<file path="src/rtl/bch_pkg.sv">
// Shared constants, state encoding and data placement for the (21,16) BCH codec.
package bch_pkg;

  localparam int unsigned BCH_N = 21;
  localparam int unsigned BCH_K = 16;

  // Parity positions 15, 7, 3, 1 and 0 as a mask over the codeword.
  localparam logic [BCH_N-1:0] PARITY_MASK = 21'h00808B;

  typedef enum logic [1:0] {
    StIdle,
    StShift,
    StGap
  } bch_state_e;

  // Scatter the payload into the codeword's data positions; parity positions left zero.
  function automatic logic [BCH_N-1:0] bch_place_data(input logic [BCH_K-1:0] d);
    logic [BCH_N-1:0] c;
    c        = '0;
    c[20:16] = d[15:11];
    c[14:8]  = d[10:4];
    c[6:4]   = d[3:1];
    c[2]     = d[0];
    return c;
  endfunction

endpackage

</file>
<file path="src/rtl/bch_parity_gen.sv">
// Combinational (21,16) codeword generator matching the decoder's bit layout.
module bch_parity_gen
  import bch_pkg::*;
(
  input  logic [BCH_K-1:0] data,
  output logic [BCH_N-1:0] codeword
);

  logic [BCH_N-1:0] placed;
  logic [BCH_N-1:0] parity;

  assign placed = bch_place_data(data);

  always_comb begin
    parity     = '0;
    parity[15] = ^placed[20:16];
    parity[7]  = ^placed[14:8];
    parity[3]  = ^{placed[20:19], placed[14:11], placed[6:4]};
    parity[1]  = ^{placed[18:17], placed[14:13], placed[10:9], placed[6:5], placed[2]};
    parity[0]  = ^{placed[20], placed[18], placed[16], placed[14], placed[12],
                   placed[10], placed[8], placed[6], placed[4], placed[2]};
  end

  assign codeword = placed | (parity & PARITY_MASK);

endmodule

</file>
<file path="src/rtl/bch_encoder_tx.sv">
// BCH (21,16) encoder with MSB-first serialiser, frame strobe and inter-frame gap.
module bch_encoder_tx
  import bch_pkg::*;
#(
  parameter int unsigned CLKS_PER_BIT = 4,
  parameter int unsigned GAP_BITS     = 1
) (
  input  logic             clk,
  input  logic             rst,
  input  logic [BCH_K-1:0] enc_data_in,
  input  logic             enc_valid,
  output logic             enc_ready,
  output logic [BCH_N-1:0] enc_codeword_out,
  output logic             tx_bit,
  output logic             tx_frame,
  output logic             tx_done
);

  localparam int unsigned GapCycles = GAP_BITS * CLKS_PER_BIT;
  localparam int unsigned CycW      = (CLKS_PER_BIT > 1) ? $clog2(CLKS_PER_BIT) : 1;
  localparam int unsigned GapW      = (GapCycles > 1) ? $clog2(GapCycles) : 1;

  localparam logic [CycW-1:0] CycLast = CycW'(CLKS_PER_BIT - 1);
  // Unreachable when GapCycles is zero, since StGap is then skipped.
  localparam logic [GapW-1:0] GapLast = GapW'(GapCycles - 1);
  localparam logic [4:0]      BitLast = 5'(BCH_N - 1);

  bch_state_e       state_q;
  logic [BCH_N-1:0] shift_q;
  logic [4:0]       bit_cnt_q;
  logic [CycW-1:0]  cyc_cnt_q;
  logic [GapW-1:0]  gap_cnt_q;
  logic [BCH_N-1:0] codeword;
  logic             accept;

  bch_parity_gen u_parity_gen (
    .data     (enc_data_in),
    .codeword (codeword)
  );

  assign enc_ready = (state_q == StIdle) && !rst;
  assign accept    = enc_valid && enc_ready;

  // shift_q holds the bits still to be sent, next one at the MSB.
  always_ff @(posedge clk) begin
    if (rst) begin
      state_q          <= StIdle;
      shift_q          <= '0;
      bit_cnt_q        <= '0;
      cyc_cnt_q        <= '0;
      gap_cnt_q        <= '0;
      enc_codeword_out <= '0;
      tx_bit           <= 1'b0;
      tx_frame         <= 1'b0;
      tx_done          <= 1'b0;
    end else begin
      tx_done <= 1'b0;
      unique case (state_q)
        StIdle: begin
          if (accept) begin
            enc_codeword_out <= codeword;
            shift_q          <= {codeword[BCH_N-2:0], 1'b0};
            tx_bit           <= codeword[BCH_N-1];
            tx_frame         <= 1'b1;
            bit_cnt_q        <= '0;
            cyc_cnt_q        <= '0;
            state_q          <= StShift;
          end
        end
        StShift: begin
          if (cyc_cnt_q == CycLast) begin
            cyc_cnt_q <= '0;
            if (bit_cnt_q == BitLast) begin
              tx_frame  <= 1'b0;
              tx_bit    <= 1'b0;
              tx_done   <= 1'b1;
              gap_cnt_q <= '0;
              state_q   <= (GapCycles == 0) ? StIdle : StGap;
            end else begin
              bit_cnt_q <= bit_cnt_q + 5'd1;
              tx_bit    <= shift_q[BCH_N-1];
              shift_q   <= {shift_q[BCH_N-2:0], 1'b0};
            end
          end else begin
            cyc_cnt_q <= cyc_cnt_q + CycW'(1);
          end
        end
        StGap: begin
          if (gap_cnt_q == GapLast) begin
            state_q <= StIdle;
          end else begin
            gap_cnt_q <= gap_cnt_q + GapW'(1);
          end
        end
        default: state_q <= StIdle;
      endcase
    end
  end

endmodule

</file>
<file path="config.mk">
export PLATFORM = ihp-sg13g2
export DESIGN_NAME = bch_encoder_tx
export DESIGN_NICKNAME = d
export VERILOG_FILES = /design/src/rtl/bch_pkg.sv /design/src/rtl/bch_parity_gen.sv /design/src/rtl/bch_encoder_tx.sv
export SDC_FILE = /design/constraint.sdc
export NUM_CORES = 1
export LEC_CHECK = 0
export ABC_AREA = 1
export BUFFER_PORTS_ARGS = -buffer_cell sg13g2_buf_2
export CAP_MARGIN = 20
export CELL_PAD_IN_SITES_DETAIL_PLACEMENT = 1
export CELL_PAD_IN_SITES_GLOBAL_PLACEMENT = 2
export CORE_UTILIZATION = 41
export CTS_BUF_LIST = sg13g2_buf_8
export CTS_CLUSTER_SIZE = 5
export DETAILED_ROUTE_END_ITERATION = 10
export PLACE_DENSITY = 0.91
export SYNTH_ARGS = -nofsm -noshare
export SYNTH_HDL_FRONTEND = slang
export SYNTH_SLANG_ARGS = --single-unit
</file>
<file path="constraint.sdc">
create_clock -name clk -period 3.1 [get_ports clk]
set_input_delay 0.31 -clock clk [delete_from_list [all_inputs] [get_ports clk]]
set_output_delay 0.31 -clock clk [all_outputs]
set_load 0.01 [all_outputs]
</file>
==> results of run 1 <==
## metrics by stage
| step | area (um2) | instances | power [mW] | util |
|---|---|---|---|---|
| 3_3_place_gp | 5933 | 435 | 1.447 | 0.4839 |
| 2_1_floorplan | 5565 | 386 | 1.360 | - |
| 3_5_place_dp | 5933 | 435 | 1.461 | 0.4839 |
| 6_report | 6151 | 445 | 1.834 | 0.5017 |
| 5_1_grt | 6151 | 445 | 1.927 | 0.5017 |
| 4_1_cts | 6151 | 445 | 1.851 | 0.5017 |
## worst register-to-register path: cells and delay by family (launching register included)
kind            cells  stage delay (ns)
compound gates      3             0.31
flops               1             0.19
simple gates        3             0.37
buf+inv             6             0.77
## area by class of cell
type                            instances  area [um2]  area share
Sequential cell                        55        2694      0.4381
Multi-Input combinational cell        230        2121      0.3448
Timing Repair Buffer                   62       528.0     0.08584
Tie cell                               55       399.2     0.06490
Clock buffer                            9       212.3     0.03451
Inverter                               33       190.5     0.03097
Clock inverter                          1       5.443   0.0008850
## metal layers
metal   vias up  wire length (um)  global-route usage
Metal2     1055              5842              0.1784
Metal4        0                80                   0
Metal1     1305                 -                   -
Metal5        -                 0                   0
Metal3       20              4679              0.1086
## cell families (layout without fill, tap and decap cells)
| family | after synthesis | count (layout) |
|---|---|---|
| AO/OA/AOI/OAI | 97 | 97 |
| buffers and inverters | 46 | 105 |
| XOR/XNOR | 26 | 26 |
| flip-flops | 55 | 55 |
| other | 1 | 55 |
| AND/OR/NAND/NOR | 107 | 107 |
## worst paths after layout
kind                                           from                  end  slack, ns
worst max register to register           state_q[0]           shift_q[9]       1.34
worst min register to register  enc_codeword_out[9]  enc_codeword_out[9]       0.29
worst min-delay path            enc_codeword_out[9]  enc_codeword_out[9]       0.29
worst max-delay path                     state_q[0]           shift_q[9]       1.34
## synthesized netlist by cell type (all sizes together)
master / number / area share
nand3: 13 / 0.023
nand4: 1 / 0.0021
o21ai: 46 / 0.081
nand2b: 4 / 0.0070
xnor2: 21 / 0.059
a21oi: 49 / 0.086
xor2: 5 / 0.014
nor2b: 1 / 0.0018
buf: 13 / 0.031
tiehi: 1 / 0.0014
nor3: 4 / 0.0098
nor2: 32 / 0.047
a22oi: 2 / 0.0042
and2: 1 / 0.0018
nand3b: 1 / 0.0025
nand2: 50 / 0.072
inv: 33 / 0.037
dfrbpq: 55 / 0.52
## where the power goes
part / total [mW] / switching (mW) / internal (mW)
clock: 0.383 / 0.168 / 0.215
combinational: 0.312 / 0.201 / 0.111
sequential: 1.14 / 0.0395 / 1.10
total: 1.83 / 0.409 / 1.43
## state kept, by name, summed over array words and instances (netlist names)
register,count
state_q,2
tx_frame,1
bit_cnt_q,5
tx_done,1
cyc_cnt_q,2
shift_q,20
gap_cnt_q,2
tx_bit,1
enc_codeword_out,21
==> metrics.md, run 1 <==
| Metric | Value |
|---|---|
| Post-detailed-route via-to-cell ratio | `5.348` |
| Core region area | `12260 um2` |
| CTS root buf | `buf_8` |
| Min-Delay Path Depth | `2` |
| Setup Total Neg Slack | `0 ns` |
| Required arrival time at the worst endpoint | `3.14 ns` |
| Run status | `complete, no violations` |
| Endpoint type of the worst setup path | `flip-flop` |
| Starting Density | `0.4219` |
| Minimum clock period after layout | `1.764 ns` |
| Total congestion overflow after global routing | `0` |
| Final Slew Violations | `0` |
| Worst Reg-to-Reg Cells | `12` |
| Worst-path cell chain | `inv_1, nor2_2, buf_1, inv_1, a21oi_1, nor2_2, nand2_2, inv_4, buf_1, buf_1, o21ai_1, a21oi_1` |
| Fill count | `879` |
| Antenna cells | `0` |
| N_taps | `0` |
| Final Net Count | `465` |
| Min-delay worst type | `reg2reg` |
| Number of instances in the synthesized netlist | `332` |
| Most numerous cell on the critical path | `buf_1` |
| Final weighted congestion in routability-driven placement | `0.4355` |
| Die width | `147.3 um` |
| Min Hold Slack | `0.2881 ns` |
| Critical Path Source Type | `flip-flop` |
| Number of buffers added for setup after CTS | `0` |
| Most frequent cells in the layout | `dfrbpq_1, tiehi, a21oi_1, nand2_1, o21ai_1` |
| Max Root-Sink Buffers | `2` |
| Aggregate global-route resource usage | `0.06970` |
| Setup WS pre-CTS | `1.355 ns` |
| Standby leakage power | `364.9 nW` |
| Unrepaired setup endpoints after global routing | `no` |
| Count of cell instances traversed by the critical path | `12` |
| Arrival time at the worst endpoint | `1.81 ns` |
| Length of the first detailed-routing pass in iterations | `4` |
| Combinational family with the most area after synthesis | `compound AO/OA/AOI/OAI gates` |
| Post-synthesis to final-layout area growth | `18.91%` |
| Actual transition at the worst max-transition pin | `0.1870 ns` |
| Die boundary height | `147.3 um` |
| Library cell contributing the largest single delay on the critical path | `buf_1` |
| Crit share post-route | `0.5691` |
| Clock sink count | `55` |
| Sequential-to-total area share from yosys stat | `0.5209` |
| Number of top-level design ports | `44` |
| Clock Skew | `0.003062 ns` |
| Register bit count reported by yosys | `55` |
| Area share of and/or/nand/nor cells after synthesis | `0.1663` |
| Count of endpoints failing setup in the final report | `0` |
| Average wire per cell in the routed design | `23.82 um` |
| TritonCTS buffer count | `9` |
| Synthesized area | `5173 um2` |
| Final-report hold violation count | `0` |
| Antenna violations before repair | `0` |
| Peak Freq | `0.5668 GHz` |
| Post-Syn Area per Cell | `15.58 um2` |
| Number of gates resized after CTS | `0` |
| Pins over their fanout limit | `0` |
| Critical path buffers and inverters | `6` |
| Placement Rows | `29` |
| Detail Route Antenna Nets | `0` |
| Relative slew margins | `0.9254` |
| IR Drop Worst-Case VDD | `6.598 mV` |
| Power per cell area | `298.2 nW/um2` |
| Fraction of final layout cells sized beyond drive strength 1 | `0.1371` |
| Count of max-cap constraint violations | `0` |
| Area fraction in compound gates after synthesis | `0.1708` |
| Clock latency at the later pin of the worst-skew pair | `0.17 ns` |
| Number of DRC markers in iteration 0 | `90` |
| Number of port buffers | `43` |
| Largest delay contributor family on the critical path | `buffers and inverters` |
| Worst setup slack after layout | `1.336 ns` |
| Via total after detailed routing | `2380` |
| Slowest stage delay, CP | `0.20 ns` |
| Die area | `21700 um2` |
| Post-Route WL | `10600 um` |
| Number of different library cells in the post-synthesis netlist | `23` |
| Critical Path Fanout Max | `8` |
| Kind of critical path | `reg2reg` |
| CTS clock-pin slew for the worst setup and hold paths | `0.03 ns` |
| Mux cell area share after synthesis | `0` |
| Wire length of the first global-routing pass | `17030 um` |
| Xor/xnor share of the synthesized area | `0.07296` |
| TritonCTS clock tree | `built` |
| Detailed placement HPWL | `8714 um` |
| Vias in the first global route | `2578` |
| DRC errors left | `0` |
| Largest net degree at the start of global routing | `9` |
| Number of H-tree branching levels | `3` |
| Number of buffers inserted by hold repair at cts | `0` |
| Synth warnings | `1` |
No activity file was read; power rests on OpenSTA's default activity.
==> run 2, diff against run 1 <==
--- a/config.mk
+++ b/config.mk
@@ -10,11 +10,11 @@
 export CAP_MARGIN = 20
 export CELL_PAD_IN_SITES_DETAIL_PLACEMENT = 1
 export CELL_PAD_IN_SITES_GLOBAL_PLACEMENT = 2
-export CORE_UTILIZATION = 41
+export CORE_UTILIZATION = 38
 export CTS_BUF_LIST = sg13g2_buf_8
 export CTS_CLUSTER_SIZE = 5
 export DETAILED_ROUTE_END_ITERATION = 10
-export PLACE_DENSITY = 0.91
+export PLACE_DENSITY = 0.86
 export SYNTH_ARGS = -nofsm -noshare
 export SYNTH_HDL_FRONTEND = slang
 export SYNTH_SLANG_ARGS = --single-unit
==> constraint.sdc (replaced) <==
create_clock -name clk -period 1.8 [get_ports clk]
set_input_delay 0.18 -clock clk [delete_from_list [all_inputs] [get_ports clk]]
set_output_delay 0.18 -clock clk [all_outputs]
set_load 0.01 [all_outputs]
==> metrics.md, run 2 (same netlist as run 1, synthesis figures left out) <==
| Metric | Value |
|---|---|
| Clock network fraction of design power | `0.212` |
| Endpoint type of the worst setup path | `flip-flop` |
| DRC errors left | `0` |
| Run status | `complete, no violations` |
| Average wire per cell in the routed design | `22.96 um` |
| Number of buffers added for setup after CTS | `0` |
| Antenna cells | `0` |
| Final Net Count | `469` |
| CTS clock-pin slew for the worst setup and hold paths | `0.03 ns` |
| Post-Route WL | `10310 um` |
| Worst-path cell chain | `nor3_2, nand2_2, inv_4, nor2_2, nor2_2, nand2_2, inv_4, buf_1, buf_1, o21ai_1, a21oi_1` |
| Length of the first detailed-routing pass in iterations | `4` |
| Internal power contribution | `2.460 mW` |
| Final weighted congestion in routability-driven placement | `0.4862` |
| Vias in the first global route | `2619` |
| Final-report hold violation count | `0` |
| Arrival time at the worst endpoint | `1.52 ns` |
| Switching power | `0.7093 mW` |
| Crit share post-route | `0.8170` |
| Registers with the highest flip-flop counts | `enc_codeword_out: 21 flops, shift_q: 20 flops, bit_cnt_q: 5 flops` |
| TritonCTS buffer count | `9` |
| Relative slew margins | `0.8797` |
| Clock Skew | `0.003000 ns` |
| Power per cell area | `512.7 nW/um2` |
| Clock latency at the later pin of the worst-skew pair | `0.18 ns` |
| Worst setup slack after layout | `0.3295 ns` |
| Register name with the most flops | `enc_codeword_out` |
| Number of top-level design ports | `44` |
| Number of H-tree branching levels | `3` |
| Library cell contributing the largest single delay on the critical path | `dfrbpq_1` |
| N_taps | `0` |
| CTS root buf | `buf_8` |
| Max Root-Sink Buffers | `2` |
| Pins over their fanout limit | `0` |
| Kind of critical path | `reg2reg` |
| Detailed placement HPWL | `8516 um` |
| Fraction of final layout cells sized beyond drive strength 1 | `0.1381` |
| Wire length of the first global-routing pass | `16820 um` |
| IR Drop Worst-Case VDD | `5.957 mV` |
| Actual transition at the worst max-transition pin | `0.3016 ns` |
| Standby leakage power | `417.6 nW` |
| Post-synthesis to final-layout area growth | `19.50%` |
| Aggregate global-route resource usage | `0.06371` |
| Final Slew Violations | `0` |
| Setup Total Neg Slack | `0 ns` |
| Number of gates resized after CTS | `0` |
| Total congestion overflow after global routing | `0` |
| Wire length on Metal2 | `5458 um` |
| Clock sink count | `55` |
| Via total after detailed routing | `2387` |
| Die boundary height | `151.7 um` |
| Starting Density | `0.3927` |
| DR WL Metal4 | `157 um` |
| Peak Freq | `0.6800 GHz` |
| Count of max-cap constraint violations | `0` |
| Die area | `23010 um2` |
| Fraction of power consumed by sequential logic | `0.618` |
| Post-detailed-route via-to-cell ratio | `5.316` |
| Most frequent cells in the layout | `dfrbpq_1, tiehi, a21oi_1, nand2_1, o21ai_1` |
| Number of port buffers | `43` |
| Critical Path Source Type | `flip-flop` |
| Detail Route Antenna Nets | `0` |
| Register-to-register path setup slack | `0.33 ns` |
| Critical Path Fanout Max | `8` |
| Setup WS pre-CTS | `0.2935 ns` |
| Placement Rows | `30` |
| Antenna violations before repair | `0` |
| Core region area | `13170 um2` |
| Slowest stage delay, CP | `0.21 ns` |
| Minimum clock period after layout | `1.471 ns` |
| Number of buffers inserted by hold repair at cts | `0` |
| Required arrival time at the worst endpoint | `1.85 ns` |
| Largest net degree at the start of global routing | `9` |
| Count of endpoints failing setup in the final report | `0` |
| Proportion of total power due to net switching | `0.2238` |
| Combinational Power Share | `0.170` |
| Die width | `151.7 um` |
| Min-delay worst type | `in2reg` |
| Flip-flop count of the largest register, all copies and words added | `21` |
| Number of DRC markers in iteration 0 | `68` |
| Total Metal3 wirelength after detailed routing | `4691 um` |
| Final core area utilization | `0.4693` |
| Unrepaired setup endpoints after global routing | `no` |
| TritonCTS clock tree | `built` |
## run 2: cell types whose count changed in the layout (fill, tap and decap cells not counted), sizes merged
cell / before / now
buf: 71 / 75
## run 2: power groups by stage
stage	clock network, mW	logic, mW	registers [mW]
after floorplan	0	0.372	1.97
after global placement	0	0.533	1.97
after detailed placement	0	0.543	1.98
after CTS	0.682	0.547	1.96
after global routing	0.728	0.618	1.97
final	0.673	0.539	1.96
## run 2: path summary, 6_finish.rpt
kind                               to                 from  cells after the start
setup / recovery          shift_q[17]           state_q[1]                     11
hold / removal             state_q[0]                  rst                      2
setup reg to reg          shift_q[17]           state_q[1]                     11
hold reg to reg   enc_codeword_out[5]  enc_codeword_out[5]                      2
## run 2: critical path, delay by kind of cell, from the launching register on
| kind | cells | cell delay, ns |
|---|---|---|
| flops | 1 | 0.21 |
| buf+inv | 4 | 0.42 |
| simple gates | 5 | 0.55 |
| compound gates | 2 | 0.17 |
## run 2: per-layer routing
metal / vias up / track usage / part of all wire
Metal4: 0 / 0 / 0.015
Metal5: - / 0 / 0
Metal3: 22 / 0.1022 / 0.46
Metal1: 1316 / - / -
Metal2: 1049 / 0.1595 / 0.53
## run 2: final cells by class
| cell class | count | area (um2) |
|---|---|---|
| tie cells | 55 | 399.2 |
| fillers | 963 | 6991 |
| repair buffers | 66 | 558.8 |
| inverters | 33 | 190.5 |
| clock buffers | 9 | 212.3 |
| clock inverters | 1 | 5.443 |
| multi-input cells | 230 | 2121 |
| flip-flops and latches | 55 | 2694 |
## run 2: metrics by stage
stage | std cells | power [mW] | hold slack [ns] | area, um2
6_report | 449 | 3.170 | 0.1580 | 6182
5_1_grt | 449 | 3.319 | 0.1511 | 6182
4_1_cts | 449 | 3.189 | 0.1505 | 6182
3_5_place_dp | 439 | 2.518 | 0.2799 | 5964
3_3_place_gp | 439 | 2.505 | 0.2783 | 5964
2_1_floorplan | 386 | 2.342 | 0.2624 | 5565
==> run 3, diff against run 2 <==
--- a/config.mk
+++ b/config.mk
@@ -10,11 +10,11 @@
 export CAP_MARGIN = 20
 export CELL_PAD_IN_SITES_DETAIL_PLACEMENT = 1
 export CELL_PAD_IN_SITES_GLOBAL_PLACEMENT = 2
-export CORE_UTILIZATION = 38
+export CORE_UTILIZATION = 34
 export CTS_BUF_LIST = sg13g2_buf_8
 export CTS_CLUSTER_SIZE = 5
 export DETAILED_ROUTE_END_ITERATION = 10
-export PLACE_DENSITY = 0.86
+export PLACE_DENSITY = 0.81
 export SYNTH_ARGS = -nofsm -noshare
 export SYNTH_HDL_FRONTEND = slang
 export SYNTH_SLANG_ARGS = --single-unit
==> constraint.sdc (replaced) <==
create_clock -name clk -period 1.25 [get_ports clk]
set_input_delay 0.125 -clock clk [delete_from_list [all_inputs] [get_ports clk]]
set_output_delay 0.125 -clock clk [all_outputs]
set_load 0.01 [all_outputs]
==> metrics.md, run 3 (same netlist as run 1, synthesis figures left out) <==
| Metric | Value |
|---|---|
| DR WL Metal4 | `65 um` |
| Vias in the first global route | `2647` |
| Final weighted congestion in routability-driven placement | `0.4355` |
| Register name with the most flops | `enc_codeword_out` |
| Die boundary height | `158.3 um` |
| Post-Route WL | `10360 um` |
| Endpoint type of the worst setup path | `flip-flop` |
| Placement Rows | `32` |
| Relative slew margins | `0.8761` |
| Post-synthesis to final-layout area growth | `22.06%` |
| Die area | `25070 um2` |
| Core region area | `14860 um2` |
| Standby leakage power | `515.3 nW` |
| Run status | `complete, no violations` |
| Wire length of the first global-routing pass | `16440 um` |
| Number of top-level design ports | `44` |
| IR Drop Worst-Case VDD | `8.503 mV` |
| TritonCTS clock tree | `built` |
| Fraction of final layout cells sized beyond drive strength 1 | `0.1587` |
| Total congestion overflow after global routing | `0` |
| Final-report hold violation count | `0` |
| Starting Density | `0.3480` |
| Min-delay worst type | `in2reg` |
| Peak Freq | `0.8463 GHz` |
| Critical Path Fanout Max | `8` |
| Antenna cells | `0` |
| Max Root-Sink Buffers | `2` |
| Worst setup slack after layout | `0.06833 ns` |
| Arrival time at the worst endpoint | `1.23 ns` |
| Aggregate global-route resource usage | `0.05894` |
| Clock Skew | `0.002305 ns` |
| Antenna violations before repair | `0` |
| Power per cell area | `731.7 nW/um2` |
| Top Layer Used | `Metal4` |
| Leading cell type in the layout, fill and taps excluded | `tiehi` |
| Pins over their fanout limit | `0` |
| Kind of critical path | `reg2reg` |
| Number of DRC markers in iteration 0 | `65` |
| Number of port buffers | `43` |
| Required arrival time at the worst endpoint | `1.30 ns` |
| Length of the first detailed-routing pass in iterations | `4` |
| Worst-path cell chain | `nor3_2, nand2_2, inv_4, nor2_2, nor2_2, nand2_2, inv_4, buf_8, buf_8, o21ai_1, a21oi_1` |
| Library cell contributing the largest single delay on the critical path | `dfrbpq_2` |
| DRC errors left | `0` |
| Average wire per cell in the routed design | `22.53 um` |
| Most frequent cells in the layout | `tiehi, dfrbpq_1, buf_2, nand2_1, a21oi_1` |
| CTS root buf | `buf_8` |
| Actual transition at the worst max-transition pin | `0.3106 ns` |
| Setup WS pre-CTS | `0.007697 ns` |
| Crit share post-route | `0.9453` |
| TritonCTS buffer count | `9` |
| Wire length on Metal2 | `5662 um` |
| Final Net Count | `480` |
| Final core area utilization | `0.4248` |
| CTS clock-pin slew for the worst setup and hold paths | `0.03 ns` |
| Detailed placement HPWL | `8447 um` |
| N_taps | `0` |
| Total Power Consumption | `4.620 mW` |
| Clock sink count | `55` |
| Slowest stage delay, CP | `0.20 ns` |
| Total Metal3 wirelength after detailed routing | `4635 um` |
| Via total after detailed routing | `2387` |
| Clock latency at the later pin of the worst-skew pair | `0.18 ns` |
| Detail Route Antenna Nets | `0` |
| Registers with the highest flip-flop counts | `enc_codeword_out: 21 flops, shift_q: 20 flops, bit_cnt_q: 5 flops` |
| Count of endpoints failing setup in the final report | `0` |
| Largest net degree at the start of global routing | `9` |
| Critical Path Source Type | `flip-flop` |
| Die width | `158.3 um` |
| Flip-flop count of the largest register, all copies and words added | `21` |
| Final Slew Violations | `0` |
| Count of max-cap constraint violations | `0` |
| Fill count | `1079` |
| Post-detailed-route via-to-cell ratio | `5.189` |
| Minimum clock period after layout | `1.182 ns` |
| Number of H-tree branching levels | `3` |
## run 3: changes by cell type in the layout (fill, tap and decap cells not counted), moves of 2 or more
cell and delta:
inv_2 +2, buf_8 +2, buf_2 +5, inv_1 -2, buf_1 +4
## run 3: path summary, 6_finish.rpt
check | start | end | slack, ns | cells past startpoint
worst max-delay path | state_q[1] | shift_q[14] | 0.07 | 11
worst min-delay path | enc_data_in[12] | enc_codeword_out[17] | 0.17 | 3
worst max register to register | state_q[1] | shift_q[14] | 0.07 | 11
worst min register to register | enc_codeword_out[4] | enc_codeword_out[4] | 0.29 | 2
## run 3: per-stage QoR
step / setup TNS [ns] / cells / instance area (um2) / hold WS, ns
finish: 0 / 460 / 6314 / 0.1727
global route: -0.005799 / 460 / 6314 / 0.1721
CTS: 0 / 454 / 6236 / 0.1622
detailed placement: 0 / 444 / 6013 / 0.2799
global placement: 0 / 444 / 6013 / 0.2775
floorplan: 0 / 386 / 5565 / 0.2356
## run 3: metal layers
layer | vias up | GRT usage
Metal5 | - | 0
Metal1 | 1333 | -
Metal2 | 1036 | 0.1472
Metal4 | 0 | 0
Metal3 | 18 | 0.09433
## run 3: power breakdown
part           switching, mW  internal, mW
Combinational          0.511         0.340
Sequential            0.0902          2.73
Clock                  0.418         0.532
Total                   1.02          3.60
## run 3: worst max-delay path, delay by kind of cell, from the launching register on
| kind | cells | cell delay, ns |
|---|---|---|
| AOI/OAI and AO/OA | 2 | 0.16 |
| buffers and inverters | 4 | 0.28 |
| DFF | 1 | 0.20 |
| and+or+nand+nor | 5 | 0.41 |
## run 3: timing repair
| action | in CTS | in global routing |
|---|---|---|
| pin swaps | 2 | 4 |
| setup buffers | 0 | 6 |
| endpoints found under the setup margin | 1 | 17 |
| resized for setup | 1 | 11 |
| hold buffers | 0 | 0 |
| gates cloned | 0 | 0 |
## run 3: area by class of cell
class                           count  area (um2)  share of cell area
Timing Repair Buffer               77       680.4              0.1078
Inverter                           33       194.1             0.03075
Multi-Input combinational cell    230        2126              0.3368
Clock inverter                      1       5.443           0.0008621
Sequential cell                    55        2696              0.4270
Clock buffer                        9       212.3             0.03362
Tie cell                           55       399.2             0.06322
